==> src/rtl/mem_access_unit.sv <==
// Byte/half/word load-store front end for a single-port word-wide data memory.
// Big-endian lanes; sub-word stores are done as read-modify-write.
module mem_access_unit #(
    parameter int unsigned ADDR_W          = 32,
    parameter bit          ERR_ON_BAD_SIZE = 1'b1
) (
    input  logic              clk,
    input  logic              rst,
    input  logic              req_valid,
    output logic              req_ready,
    input  logic              req_write,
    input  logic [1:0]        req_size,
    input  logic              req_unsigned,
    input  logic [ADDR_W-1:0] req_addr,
    input  logic [31:0]       req_wdata,
    output logic              resp_valid,
    output logic [31:0]       resp_rdata,
    output logic              resp_err,
    output logic [ADDR_W-1:0] mem_address,
    output logic [31:0]       mem_write_data,
    input  logic [31:0]       mem_read_data,
    output logic              mem_read,
    output logic              mem_write
);

    localparam logic [1:0] S_IDLE = 2'd0;
    localparam logic [1:0] S_RD   = 2'd1;
    localparam logic [1:0] S_WR   = 2'd2;
    localparam logic [1:0] S_RESP = 2'd3;

    localparam logic [1:0] SZ_BYTE = 2'b00;
    localparam logic [1:0] SZ_HALF = 2'b01;
    localparam logic [1:0] SZ_WORD = 2'b10;

    logic [1:0]        state_q,    state_d;
    logic [ADDR_W-1:0] addr_q,     addr_d;
    logic [1:0]        size_q,     size_d;
    logic              write_q,    write_d;
    logic              unsigned_q, unsigned_d;
    logic [31:0]       wdata_q,    wdata_d;
    logic [31:0]       word_q,     word_d;
    logic              err_q,      err_d;

    logic [1:0]  eff_size;
    logic        bad_size;
    logic        misaligned;
    logic [31:0] merged;
    logic [31:0] load_data;
    logic [7:0]  byte_sel;
    logic [15:0] half_sel;

    // Size 11 is either rejected or folded into a word access before latching.
    always_comb begin
        bad_size   = (req_size == 2'b11) && ERR_ON_BAD_SIZE;
        eff_size   = (req_size == 2'b11) ? SZ_WORD : req_size;
        misaligned = ((eff_size == SZ_WORD) && (req_addr[1:0] != 2'b00)) ||
                     ((eff_size == SZ_HALF) && req_addr[0]);
    end

    always_comb begin
        state_d    = state_q;
        addr_d     = addr_q;
        size_d     = size_q;
        write_d    = write_q;
        unsigned_d = unsigned_q;
        wdata_d    = wdata_q;
        word_d     = word_q;
        err_d      = err_q;
        case (state_q)
            S_IDLE: begin
                if (req_valid) begin
                    addr_d     = req_addr;
                    size_d     = eff_size;
                    write_d    = req_write;
                    unsigned_d = req_unsigned;
                    wdata_d    = req_wdata;
                    word_d     = '0;
                    err_d      = bad_size || misaligned;
                    if (bad_size || misaligned)
                        state_d = S_RESP;
                    else if (req_write && (eff_size == SZ_WORD))
                        state_d = S_WR;
                    else
                        state_d = S_RD;
                end
            end
            S_RD: begin
                word_d  = mem_read_data;
                state_d = write_q ? S_WR : S_RESP;
            end
            S_WR:    state_d = S_RESP;
            default: state_d = S_IDLE;
        endcase
    end

    always_comb begin
        merged = word_q;
        case (size_q)
            SZ_BYTE: begin
                case (addr_q[1:0])
                    2'd0:    merged[31:24] = wdata_q[7:0];
                    2'd1:    merged[23:16] = wdata_q[7:0];
                    2'd2:    merged[15:8]  = wdata_q[7:0];
                    default: merged[7:0]   = wdata_q[7:0];
                endcase
            end
            SZ_HALF: begin
                if (addr_q[1])
                    merged[15:0] = wdata_q[15:0];
                else
                    merged[31:16] = wdata_q[15:0];
            end
            default: merged = wdata_q;
        endcase
    end

    always_comb begin
        case (addr_q[1:0])
            2'd0:    byte_sel = word_q[31:24];
            2'd1:    byte_sel = word_q[23:16];
            2'd2:    byte_sel = word_q[15:8];
            default: byte_sel = word_q[7:0];
        endcase
        half_sel = addr_q[1] ? word_q[15:0] : word_q[31:16];
        case (size_q)
            SZ_BYTE: load_data = {{24{~unsigned_q & byte_sel[7]}}, byte_sel};
            SZ_HALF: load_data = {{16{~unsigned_q & half_sel[15]}}, half_sel};
            default: load_data = word_q;
        endcase
    end

    // Outputs decode straight from state_q so an async reset in WR drops mem_write at once.
    always_comb begin
        req_ready      = (state_q == S_IDLE);
        mem_read       = (state_q == S_RD);
        mem_write      = (state_q == S_WR);
        mem_address    = (mem_read || mem_write) ? {addr_q[ADDR_W-1:2], 2'b00} : '0;
        mem_write_data = mem_write ? merged : '0;
        resp_valid     = (state_q == S_RESP);
        resp_err       = resp_valid && err_q;
        resp_rdata     = (resp_valid && !err_q && !write_q) ? load_data : '0;
    end

    always_ff @(posedge clk or posedge rst) begin
        if (rst) begin
            state_q    <= S_IDLE;
            addr_q     <= '0;
            size_q     <= '0;
            write_q    <= 1'b0;
            unsigned_q <= 1'b0;
            wdata_q    <= '0;
            word_q     <= '0;
            err_q      <= 1'b0;
        end else begin
            state_q    <= state_d;
            addr_q     <= addr_d;
            size_q     <= size_d;
            write_q    <= write_d;
            unsigned_q <= unsigned_d;
            wdata_q    <= wdata_d;
            word_q     <= word_d;
            err_q      <= err_d;
        end
    end

endmodule

==> config.mk <==
export PLATFORM = asap7
export DESIGN_NAME = mem_access_unit
export DESIGN_NICKNAME = d
export VERILOG_FILES = /design/src/rtl/mem_access_unit.sv
export SDC_FILE = /design/constraint.sdc
export NUM_CORES = 1
export LEC_CHECK = 0
export ABC_AREA = 1
export BUFFER_PORTS_ARGS = -buffer_cell BUFx2_ASAP7_75t_R
export CORE_UTILIZATION = 37
export CORNER = TC
export CTS_CLUSTER_SIZE = 20
export DETAILED_ROUTE_END_ITERATION = 8
export GPL_TIMING_DRIVEN = 0
export PLACE_DENSITY_LB_ADDON = 0.15
export SYNTH_ARGS = -nofsm -noshare
export SYNTH_HDL_FRONTEND = slang
export SYNTH_SLANG_ARGS = --single-unit
==> constraint.sdc <==
# times in ps, capacitances in fF
create_clock -name clk -period 375 [get_ports clk]
set_input_delay 18.75 -clock clk [delete_from_list [all_inputs] [get_ports clk]]
set_output_delay 18.75 -clock clk [all_outputs]
set_load 2 [all_outputs]
==> asap7_excerpts/config.mk <==
# From asap7/config.mk (excerpt)
# The design's config.mk overrides what is set with ?=.
export DONT_USE_CELLS          = *x1p*_ASAP7* *xp*_ASAP7*
export DONT_USE_CELLS          += SDF* ICG*
export IO_PLACER_H             ?= M4
export IO_PLACER_V             ?= M5
export PLACE_DENSITY ?= 0.60
export MIN_ROUTING_LAYER       ?= M2
export MIN_CLK_ROUTING_LAYER   ?= M4
export MAX_ROUTING_LAYER       ?= M7
==> asap7_excerpts/tech.lef <==
# From asap7/lef/asap7_tech_1x_201209.lef (excerpt)
LAYER M1
  TYPE ROUTING ;
  DIRECTION VERTICAL ;
  PITCH 0.036 ;
  WIDTH 0.018 ;
END M1
LAYER M2
  TYPE ROUTING ;
  DIRECTION HORIZONTAL ;
  WIDTH 0.018 ;
  PITCH 0.045 0.036 ;
END M2
LAYER M3
  TYPE ROUTING ;
  DIRECTION VERTICAL ;
  PITCH 0.036 ;
  WIDTH 0.018 ;
END M3
LAYER M4
  TYPE ROUTING ;
  DIRECTION HORIZONTAL ;
  PITCH 0.048 ;
  WIDTH 0.024 ;
END M4
LAYER M5
  TYPE ROUTING ;
  DIRECTION VERTICAL ;
  PITCH 0.048 ;
  WIDTH 0.024 ;
END M5
LAYER M6
  TYPE ROUTING ;
  DIRECTION HORIZONTAL ;
  PITCH 0.064 ;
  WIDTH 0.032 ;
END M6
LAYER M7
  TYPE ROUTING ;
  DIRECTION VERTICAL ;
  PITCH 0.064 ;
  WIDTH 0.032 ;
  TYPE ROUTING ;
  DIRECTION VERTICAL ;
END M7
# From asap7/lef/asap7sc7p5t_28_R_1x_220121a.lef (excerpt)
SITE asap7sc7p5t
  CLASS CORE ;
  SIZE 0.054 BY 0.270 ;
END asap7sc7p5t
==> asap7_excerpts/setRC.tcl <==
# From asap7/setRC.tcl (excerpt)
# Resistance in kohm and capacitance in fF, per um of wire. Final timing uses extracted values instead.
set_layer_rc -layer M2 -resistance 4.62311E-02 -capacitance 1.84542E-01
set_layer_rc -layer M3 -resistance 3.63251E-02 -capacitance 1.53955E-01
set_layer_rc -layer M4 -resistance 2.03083E-02 -capacitance 1.89434E-01
set_layer_rc -layer M5 -resistance 1.93005E-02 -capacitance 1.71593E-01
set_layer_rc -layer M6 -resistance 1.18619E-02 -capacitance 1.76146E-01
set_layer_rc -layer M7 -resistance 1.25311E-02 -capacitance 1.47030E-01
set_wire_rc -signal -resistance 3.23151E-02 -capacitance 1.73323E-01
set_wire_rc -clock -resistance 5.13971E-02 -capacitance 1.44549E-01
==> asap7_excerpts/cells.lib <==
/* An excerpt, not the whole library; the values are those that the flow read. Cells: for some kinds
   of gate, the type with the most total area after synthesis of run 1. Some cells of the worst
   setup path after synthesis of run 1 are included. Delay tables are given for some arcs of that
   path, cut to the rows and columns near its slews and loads. All files have the units and
   conditions of the first. Everything else is left out. */
/* asap7/lib/NLDM/asap7sc7p5t_AO_RVT_TT_nldm_211120.lib.gz */
library (asap7sc7p5t_AO_RVT_TT_nldm_211120) {
  delay_model : table_lookup;
  capacitive_load_unit (1,ff);
  leakage_power_unit : "1pW";
  time_unit : "1ps";
  voltage_unit : "1V";
  nom_temperature : 25;
  nom_voltage : 0.7;
  operating_conditions (PVT_0P7V_25C) {
    process : 1;
    temperature : 25;
    voltage : 0.7;
  }
  lu_table_template (delay_template_7x7_x1) {
    variable_1 : input_net_transition;
    variable_2 : total_output_net_capacitance;
  }
  cell (AO21x1_ASAP7_75t_R) {
    area : 0.08748;
    leakage_power () {
      value : 121.333;
    }
    pin (Y) {
      direction : output;
      function : "(A1 * A2) + (B)";
      max_capacitance : 46.08;
    }
    pin (A1) {
      direction : input;
      capacitance : 0.556025;
    }
    pin (A2) {
      direction : input;
      capacitance : 0.57002;
    }
    pin (B) {
      direction : input;
      capacitance : 0.570737;
    }
  }
  cell (AOI21x1_ASAP7_75t_R) {
    area : 0.11664;
    pin (Y) {
      direction : output;
      function : "(!A1 * !B) + (!A2 * !B)";
      max_capacitance : 23.04;
      timing () {
        related_pin : "A2";
        timing_sense : negative_unate;
        timing_type : combinational;
        cell_fall (delay_template_7x7_x1) {
          index_1 ("10, 20");
          index_2 ("1.44, 2.88, 5.76");
          values ( \
            "11.1392, 15.2868, 23.5011", \
            "13.3614, 17.7008, 25.9404" \
          );
        }
      }
    }
    pin (A1) {
      direction : input;
      capacitance : 1.11252;
    }
    pin (A2) {
      direction : input;
      capacitance : 0.963289;
    }
    pin (B) {
      direction : input;
      capacitance : 1.13437;
    }
  }
}
/* asap7/lib/NLDM/asap7sc7p5t_INVBUF_RVT_TT_nldm_220122.lib.gz */
library (asap7sc7p5t_INVBUF_RVT_TT_nldm_211120) {
  lu_table_template (delay_template_7x7_x1) {
    variable_1 : input_net_transition;
    variable_2 : total_output_net_capacitance;
  }
  cell (BUFx6f_ASAP7_75t_R) {
    area : 0.1458;
    pin (Y) {
      direction : output;
      function : "A";
      max_capacitance : 184.32;
      timing () {
        related_pin : "A";
        timing_sense : positive_unate;
        timing_type : combinational;
        cell_rise (delay_template_7x7_x1) {
          index_1 ("40, 80");
          index_2 ("5.76, 11.52");
          values ( \
            "27.1907, 31.4782", \
            "34.1041, 38.4662" \
          );
        }
      }
    }
    pin (A) {
      direction : input;
      capacitance : 1.20287;
    }
  }
  cell (INVx1_ASAP7_75t_R) {
    area : 0.04374;
    leakage_power () {
      value : 51.1588;
    }
    pin (Y) {
      direction : output;
      function : "!A";
      max_capacitance : 46.08;
    }
    pin (A) {
      direction : input;
      capacitance : 0.619928;
    }
  }
}
/* asap7/lib/NLDM/asap7sc7p5t_OA_RVT_TT_nldm_211120.lib.gz */
library (asap7sc7p5t_OA_RVT_TT_nldm_211120) {
  lu_table_template (delay_template_7x7_x1) {
    variable_1 : input_net_transition;
    variable_2 : total_output_net_capacitance;
  }
  cell (OAI21x1_ASAP7_75t_R) {
    area : 0.11664;
    pin (Y) {
      direction : output;
      function : "(!A1 * !A2) + (!B)";
      max_capacitance : 46.08;
      timing () {
        related_pin : "A1";
        timing_sense : negative_unate;
        timing_type : combinational;
        cell_rise (delay_template_7x7_x1) {
          index_1 ("5, 10, 20");
          index_2 ("2.88, 5.76, 11.52");
          values ( \
            "18.8372, 30.0249, 52.3277", \
            "20.4185, 31.5702, 53.9106", \
            "23.7343, 34.8714, 57.1136" \
          );
        }
      }
    }
    pin (A1) {
      direction : input;
      capacitance : 1.1124;
    }
    pin (A2) {
      direction : input;
      capacitance : 0.952497;
    }
    pin (B) {
      direction : input;
      capacitance : 1.25069;
    }
  }
}
/* asap7/lib/NLDM/asap7sc7p5t_SEQ_RVT_TT_nldm_220123.lib */
library (asap7sc7p5t_SEQ_RVT_TT_nldm_220123) {
  lu_table_template (delay_template_7x7) {
    variable_1 : input_net_transition;
    variable_2 : total_output_net_capacitance;
  }
  cell (DFFASRHQNx1_ASAP7_75t_R) {
    area : 0.37908;
    leakage_power () {
      value : 288.555;
    }
    pin (QN) {
      direction : output;
      function : "IQN";
      max_capacitance : 46.08;
      timing () {
        related_pin : "CLK";
        timing_sense : non_unate;
        timing_type : rising_edge;
        cell_fall (delay_template_7x7) {
          index_1 ("5, 10, 20");
          index_2 ("0.72, 1.44");
          values ( \
            "52.3163, 58.133", \
            "54.0278, 59.8579", \
            "57.3852, 63.2169" \
          );
        }
      }
    }
    pin (CLK) {
      direction : input;
      capacitance : 0.462899;
    }
    pin (D) {
      direction : input;
      capacitance : 0.561679;
    }
    pin (RESETN) {
      direction : input;
      capacitance : 0.73979;
    }
    pin (SETN) {
      direction : input;
      capacitance : 1.07945;
    }
    ff (IQN,IQNN) {
      clear : "!SETN";
      clocked_on : "CLK";
      next_state : "!D";
      preset : "!RESETN";
    }
  }
}
/* asap7/lib/NLDM/asap7sc7p5t_SIMPLE_RVT_TT_nldm_211120.lib.gz */
library (asap7sc7p5t_SIMPLE_RVT_TT_nldm_211120) {
  lu_table_template (delay_template_7x7_x1) {
    variable_1 : input_net_transition;
    variable_2 : total_output_net_capacitance;
  }
  cell (NAND2x1_ASAP7_75t_R) {
    area : 0.08748;
    pin (Y) {
      direction : output;
      function : "(!A) + (!B)";
      max_capacitance : 46.08;
      timing () {
        related_pin : "B";
        timing_sense : negative_unate;
        timing_type : combinational;
        cell_rise (delay_template_7x7_x1) {
          index_1 ("20, 40, 80");
          index_2 ("0.72, 1.44, 2.88");
          values ( \
            "13.3084, 16.7799, 22.6515", \
            "17.7759, 22.5123, 29.8862", \
            "24.1527, 30.6965, 40.686" \
          );
        }
      }
    }
    pin (A) {
      direction : input;
      capacitance : 0.990183;
    }
    pin (B) {
      direction : input;
      capacitance : 0.990331;
    }
  }
  cell (NOR2x1_ASAP7_75t_R) {
    area : 0.08748;
    leakage_power () {
      value : 82.0628;
    }
    pin (Y) {
      direction : output;
      function : "(!A * !B)";
      max_capacitance : 46.08;
    }
    pin (A) {
      direction : input;
      capacitance : 1.00136;
    }
    pin (B) {
      direction : input;
      capacitance : 1.01718;
    }
  }
  cell (NOR2x2_ASAP7_75t_R) {
    area : 0.1458;
    pin (Y) {
      direction : output;
      function : "(!A * !B)";
      max_capacitance : 92.16;
      timing () {
        related_pin : "B";
        timing_sense : negative_unate;
        timing_type : combinational;
        cell_fall (delay_template_7x7_x1) {
          index_1 ("40, 80, 160");
          index_2 ("5.76, 11.52, 23.04");
          values ( \
            "26.3428, 36.6075, 55.2911", \
            "35.2838, 48.8873, 69.9344", \
            "47.4939, 66.1956, 94.2054" \
          );
        }
      }
    }
    pin (A) {
      direction : input;
      capacitance : 1.93079;
    }
    pin (B) {
      direction : input;
      capacitance : 2.05083;
    }
  }
}
### Cells and area after synthesis of run 1, for the excerpt's cell types

Instances and area:

| cell type | count | area (µm²) |
|---|---|---|
| DFFASRHQNx1 | 103 | 39.045 |
| AO21x1 | 119 | 10.410 |
| NOR2x1 | 109 | 9.535 |
| AOI21x1 | 65 | 7.582 |
| INVx1 | 67 | 2.931 |
| NAND2x1 | 30 | 2.624 |
| OAI21x1 | 9 | 1.050 |
| BUFx6f | 5 | 0.729 |
| NOR2x2 | 3 | 0.437 |
| types not in the excerpt (21) | 192 | 21.054 |
| all cells | 702 | 95.397 |

### Worst setup path after synthesis of run 1, arc by arc

OpenSTA, ideal clock, no wires.

| launch | value |
|---|---|
| path type | flip-flop to output port |
| launch clock arrival | 0.0 ps |

Arcs:

| cell type | arc | edge in and out | input slew (ps) | load (fF) | cell delay (ps) |
|---|---|---|---|---|---|
| DFFASRHQNx1 | CLK->QN | rise->fall | 0.0 | 1.20 | 54.5 |
| BUFx6f | A->Y | fall->fall | 25.6 | 6.62 | 25.8 |
| NAND2x2 | A->Y | fall->rise | 12.6 | 7.52 | 25.3 |
| NOR2x2 | B->Y | rise->fall | 40.0 | 6.57 | 27.8 |
| NAND2x1 | B->Y | fall->rise | 31.2 | 0.99 | 17.4 |
| NAND2x1 | A->Y | rise->fall | 18.5 | 1.10 | 11.7 |
| OAI21x1 | A1->Y | fall->rise | 13.3 | 6.98 | 37.4 |
| BUFx6f | A->Y | rise->rise | 67.1 | 9.63 | 34.8 |
| AOI21x1 | A2->Y | rise->fall | 20.0 | 2.00 | 15.0 |

| end of the path | value |
|---|---|
| arrival | 249.7 ps |
| data required time | 356.2 ps |
| setup slack | 106.6 ps |

==> results of run 1 <==
[per-layer routing]
metal | vias up | wire (um) | global-route usage [%] | share of wire [%]
M7 | - | 0 | 0 | 0
M6 | 0 | 0 | 0 | 0
M5 | 0 | 111 | 2.99 | 3.5
M4 | 125 | 381 | 4.08 | 12
M3 | 704 | 1520 | 22.6 | 48
M2 | 5102 | 1170 | 27.2 | 37
M1 | 3534 | - | - | -
[kinds of logic after synthesis]
group / share of synthesized area (%)
other: 0.0917
XOR/XNOR: 0.168
AO/OA/AOI/OAI: 32.6
flip-flops: 40.9
AND/OR/NAND/NOR: 17.8
buffers and inverters: 8.38
[placed cells by master, fill, tap and decap left out, types with 2 or more instances in the layout]
master | Yosys | final
CKINVDCx6p67 | 0 | 2
NOR2x1 | 109 | 107
TIELOx1 | 1 | 2
INVx4 | 1 | 3
NOR3x1 | 3 | 2
AOI22x1 | 16 | 16
INVx1 | 67 | 61
AO32x1 | 32 | 32
OA21x2 | 9 | 9
AND2x2 | 9 | 9
AOI221x1 | 16 | 16
BUFx6f | 5 | 9
TIEHIx1 | 1 | 103
BUFx4f | 1 | 5
NOR2x2 | 3 | 6
DFFASRHQNx1 | 103 | 103
INVx3 | 1 | 4
BUFx12f | 0 | 2
OAI21x1 | 9 | 9
BUFx2 | 40 | 501
BUFx4 | 0 | 9
OR3x1 | 10 | 10
AND3x1 | 19 | 19
INVx2 | 3 | 6
AO21x1 | 119 | 119
AOI21x1 | 65 | 65
NAND2x1 | 30 | 30
AO22x1 | 12 | 12
NAND2x2 | 4 | 4
BUFx3 | 11 | 34
[worst max-delay path by stage]
| stage | start | to | slack (ps) | cells after the start |
|---|---|---|---|---|
| final | size_q[0]$_DFFE_PP0P_ | resp_rdata[28] | 12 | 9 |
| after global routing | addr_q[1]$_DFFE_PP0P_ | resp_rdata[28] | -2 | 10 |
| after CTS | size_q[0]$_DFFE_PP0P_ | mem_write_data[29] | 0.7 | 7 |
| after detailed placement | size_q[1]$_DFFE_PP0P_ | resp_rdata[26] | 52 | 9 |
| after global placement | rst | word_q[12]$_DFFE_PP0P_ | -21 | 2 |
| after floorplan | rst | addr_q[0]$_DFFE_PP0P_ | 82 | 1 |
[power breakdown]
group	leakage [nW]	total, mW	internal, mW	switching (mW)
sequential	17.4	0.670	0.530	0.140
clock	2.07	0.189	0.0573	0.132
combinational	86.8	1.58	0.696	0.881
[flip-flops by register name, indices dropped and copies added (netlist names)]
register,cells
size_q,2
wdata_q,32
addr_q,32
state_q,2
word_q,32
write_q,1
err_q,1
unsigned_q,1
[worst max-delay path: cells and delay by family, from the launching register on]
family	cells	cell delay [ps]
flops	1	69
simple gates	4	90
compound gates	2	41
buf+inv	3	72
[layout make-up]
type                            instances  area [sq um]
Tap cell                              118          3.44
Clock buffer                            9         0.919
Multi-Input combinational cell        469          48.7
Tie cell                              105          4.59
Timing Repair Buffer                  497          37.5
Inverter                               72          3.46
Buffer                                 56          5.19
Fill cell                            1458           110
Sequential cell                       103          39.0
Clock inverter                          7          1.39
[timing repair]
| item | in CTS | in global routing |
|---|---|---|
| setup buffers | 5 | 17 |
| endpoints found under the setup margin | 50 | 62 |
| gates cloned | 2 | 2 |
| resized for setup | 16 | 27 |
| hold endpoints to repair | 128 | 23 |
| pin swaps | 2 | 9 |
| hold buffers | 232 | 38 |
==> flow_summary.json, run 1 <==
{
  "die_w_um": 18.1,
  "fin_crit_ps": 363,
  "cts_buffers": 9,
  "netlist_area_sq_um": 95.4,
  "min_from": "req_valid",
  "drt_iter0_markers": 236,
  "via_per_inst": 6.59,
  "r2r_start": "state_q[1]$_DFFE_PP0P_",
  "hold_path_class": "input port to flip-flop",
  "holdPathStages": 3,
  "crit_type": "flip-flop to output port",
  "clock-sinks": 103,
  "drive_above_1_share_pct": 46.4,
  "htreeDepth": 3,
  "timing.rr.end": "wdata_q[26]$_DFFE_PP0P_",
  "synth_area_leaders": "DFFASRHQNx1, AO21x1, NOR2x1",
  "hold_viol": 0,
  "maxSlewViolCount": 0,
  "final_cells": 1436,
  "ys_seq_area_share_pct": 40.9,
  "area_growth_pct": 51.1,
  "drc": 0,
  "ys_ff_latch": 103,
  "cpMaxStageDelayCell": "DFFASRHQNx1",
  "vias": 9465,
  "cpPeakStageDelay_ps": 69,
  "drt_first_pass_iters": 4,
  "total_power_mw": 2.44,
  "gp_congestion": 0.599,
  "numPlacedInstances": 1125,
  "cts_tree": "built",
  "reg2reg_depth": 9,
  "num_rows": 59,
  "synth_cells": 702,
  "setup_slack_ps": 11.6,
  "vdd_ir_drop_max_uv": 4940,
  "routed_wl_mm": 3.19,
  "clock_skew_ps": 4.69,
  "ios": 204,
  "grt_pass1_wl_mm": 4.68,
  "io_buffers": 200,
  "clockBufferDepth": 2,
  "worstSetupStartpointType": "flip-flop",
  "cellPowerDensity_nw_per_um2": 16900,
  "ys_types": 30,
  "fmax_ghz": 2.75,
  "r2r_slack_ps": 62,
  "fin_hold_ws_ps": 1.66,
  "fin_util_pct": 56.6,
  "grt.overflow.total": 0,
  "min_to": "wdata_q[4]$_DFFE_PP0P_",
  "start_util_pct": 37.5,
  "maxSlewHeadroom_pct": 61.1,
  "outcome": "completed",
  "dieArea_sq_um": 326,
  "clkSlewWorstSetupHoldPaths_ps": 35,
  "layout_worst_path_cycle_share_pct": 96.9,
  "tightest_slew_ps": 125,
  "endpoint_kind": "output port",
  "yosysWarnings": 1,
  "drv_cap": 0,
  "yosysMostFrequentCell": "AO21x1",
  "die_h_um": 18.1,
  "placed_cell_area_sq_um": 119,
  "synth_commonest_cells": "AO21x1, NOR2x1, DFFASRHQNx1",
  "dpl_worst_slack_ps": 51.8,
  "final_area_sq_um": 144,
  "synth.avg_cell_area_sq_um": 0.136,
  "worstPathRequired_ps": 356,
  "ant_nets": 0,
  "ys.flop_type": "DFFASRHQNx1",
  "tns_ps": 0,
  "async_flop_share_pct": 100,
  "grt_pass1_vias": 8565,
  "arrival_ps": 345,
  "core_sq_um": 255,
  "dpl.hpwl_mm": 2.36,
  "fin_nets": 1416,
  "clock-root-buffer": "BUFx4",
  "n_antenna_cell": 0,
  "grt_start_max_net_pins": 43,
  "path_max_fanout": 8,
  "wl_per_cell_um": 2.22,
  "yosysTopAreaCellShare_pct": 40.9,
  "clock_latency_ps": 68,
  "critical_path.cell_chain": "INVx2, NAND2x2, NOR2x2, NAND2x2, NAND2x1, OAI21x1, BUFx3, AOI21x1, BUFx3",
  "rsz0062_at_grt": "yes",
  "yosysTopAreaCell": "DFFASRHQNx1",
  "grt_usage_pct": 11.6,
  "setup_viol": 0,
  "leakagePower_nw": 106
}
Note: power is estimated with default switching activity, not from simulation.
==> run 2: changes to the inputs <==
--- a/config.mk
+++ b/config.mk
@@ -13,6 +13,8 @@
 export DETAILED_ROUTE_END_ITERATION = 8
 export GPL_TIMING_DRIVEN = 0
 export PLACE_DENSITY_LB_ADDON = 0.15
+export SETUP_SLACK_MARGIN = 50.0
+export SKIP_LAST_GASP = 1
 export SYNTH_ARGS = -nofsm -noshare
 export SYNTH_HDL_FRONTEND = slang
 export SYNTH_SLANG_ARGS = --single-unit
==> flow_summary.json, run 2 (same netlist as run 1, synthesis figures left out) <==
{
  "outcome": "completed",
  "total_power_mw": 2.54,
  "io_buffers": 200,
  "fin_util_pct": 58.2,
  "final_common_cell": "BUFx2",
  "cp_common_cell": "BUFx6f",
  "m2_length_mm": 1.19,
  "grt_pass1_vias": 8738,
  "dpl_worst_slack_ps": 51.8,
  "setup_slack_ps": 20.8,
  "dieArea_sq_um": 326,
  "n_antenna_cell": 0,
  "ant_nets": 0,
  "drt_iter0_markers": 190,
  "dr_wl_m4_um": 384,
  "maxSlewViolCount": 0,
  "cp_num_buf_inv": 6,
  "start_util_pct": 37.5,
  "wl_per_cell_um": 2.23,
  "routed_wl_mm": 3.24,
  "grt.overflow.total": 0,
  "setup_viol": 0,
  "endpoint_kind": "output port",
  "reg_top3": "addr_q x32, wdata_q x32, word_q x32",
  "arrival_ps": 335,
  "cp.depth": 9,
  "final_cell_mix": "BUFx2, AO21x1, NOR2x1, DFFASRHQNx1, TIEHIx1",
  "ios": 204,
  "crit_family": "buffers and inverters",
  "reg2reg_depth": 9,
  "clockBufferDepth": 2,
  "leakagePower_nw": 117,
  "die_w_um": 18.1,
  "grt_usage_pct": 11.8,
  "cpPeakStageDelay_ps": 65,
  "cts_buffers": 9,
  "layout_worst_path_cycle_share_pct": 94.4,
  "path_max_fanout": 5,
  "via_per_inst": 6.59,
  "num_rows": 59,
  "clock_skew_ps": 4.73,
  "maxSlewHeadroom_pct": 62.1,
  "vdd_ir_drop_max_uv": 5510,
  "htreeDepth": 3,
  "cellPowerDensity_nw_per_um2": 17200,
  "hold_viol": 0,
  "clock-root-buffer": "BUFx4",
  "fin_nets": 1430,
  "drive_above_1_share_pct": 47.7,
  "worstPathRequired_ps": 356,
  "clkSlewWorstSetupHoldPaths_ps": 35,
  "clock-sinks": 103,
  "core_sq_um": 255,
  "gp_congestion": 0.599,
  "fin_crit_ps": 354,
  "drc": 0,
  "drt_first_pass_iters": 4,
  "tightest_slew_ps": 121,
  "holdPathStages": 4,
  "clock_latency_ps": 69,
  "crit_type": "flip-flop to output port",
  "m3_length_mm": 1.55,
  "rsz0062_at_grt": "yes",
  "hold_path_class": "input port to flip-flop",
  "fmax_ghz": 2.82,
  "die_h_um": 18.1,
  "grt_pass1_wl_mm": 4.77,
  "critical_path.cell_chain": "BUFx6f, INVx6, BUFx12f, AO21x2, BUFx6f, BUFx6f, OR3x1, AOI21x1, BUFx3",
  "drv_cap": 0,
  "cts_tree": "built",
  "worstSetupStartpointType": "flip-flop",
  "cpMaxStageDelayCell": "DFFASRHQNx1",
  "vias": 9560,
  "grt_start_max_net_pins": 43,
  "nFillCells": 1435,
  "dpl.hpwl_mm": 2.36,
  "area_growth_pct": 55.4
}
## run 2: cell count changes in the layout (fill, tap and decap cells not counted), moves of 3 or more
| cell | before | now |
|---|---|---|
| BUFx2 | 501 | 440 |
| BUFx3 | 34 | 91 |
| BUFx6f | 9 | 25 |
| BUFx12f | 2 | 6 |
| INVx1 | 61 | 58 |
| NOR2x1 | 107 | 104 |
| NOR2x2 | 6 | 9 |
## run 2: worst paths after layout
kind / slack [ps] / endpoint / from
min in group asynchronous: 13 / addr_q[24]$_DFFE_PP0P_ / rst
max: 21 / mem_write_data[12] / addr_q[1]$_DFFE_PP0P_
max in group asynchronous: 287 / word_q[0]$_DFFE_PP0P_ / rst
min reg2reg: 75 / write_q$_DFFE_PP0P_ / write_q$_DFFE_PP0P_
max reg2reg: 68 / wdata_q[26]$_DFFE_PP0P_ / state_q[0]$_DFFE_PP0P_
min: 3 / word_q[31]$_DFFE_PP0P_ / mem_read_data[31]
## run 2: per-stage QoR
step | setup TNS, ps | instances | hold slack [ps] | area, sq um
5_1_grt | 0 | 1450 | 0.298 | 148
3_5_place_dp | 0 | 1125 | 42.4 | 119
6_report | 0 | 1450 | 2.69 | 148
4_1_cts | 0 | 1411 | -24.6 | 145
3_3_place_gp | -1636 | 1123 | 43.4 | 118
2_1_floorplan | 0 | 805 | 25.5 | 99.9
## run 2: worst register-to-register path: stages (launching register included)
cell	delay [ps]
DFFASRHQNx1	82
BUFx3	32
AND2x2	26
NAND2x2	21
INVx2	17
BUFx3	33
BUFx6f	33
NOR2x1	14
AO21x1	17
BUFx2	18
## run 2: power by group
group	total, mW	switching (mW)	internal [mW]
Clock	0.188	0.131	0.0573
Sequential	0.672	0.142	0.530
Combinational	1.68	0.905	0.777
## run 2: per-layer routing
layer | GRT usage [%] | vias up | part of all wire (%)
M5 | 3.01 | 0 | 3.3
M4 | 4.03 | 120 | 12
M6 | 0 | 0 | 0
M1 | - | 3562 | -
M3 | 23.2 | 702 | 48
M7 | 0 | - | 0
M2 | 27.8 | 5176 | 37
## run 2: final cells by class
cell class / count / area (sq um) / area share, %
plain buffers: 57 / 6.21 / 4.19
clock buffers: 9 / 0.919 / 0.619
clock inverters: 7 / 1.39 / 0.934
inverters: 72 / 3.54 / 2.39
multi-input cells: 469 / 49.0 / 33.0
flip-flops and latches: 103 / 39.0 / 26.3
well taps: 118 / 3.44 / 2.32
tie cells: 105 / 4.59 / 3.10
repair buffers: 510 / 40.2 / 27.1
## run 2: timing repair
item	CTS	global route
resized for setup	122	32
setup buffers	27	4
hold buffers	236	35
pin swaps	26	17
cloned	7	0
endpoints found under the hold margin	128	21
setup endpoints to repair	94	103
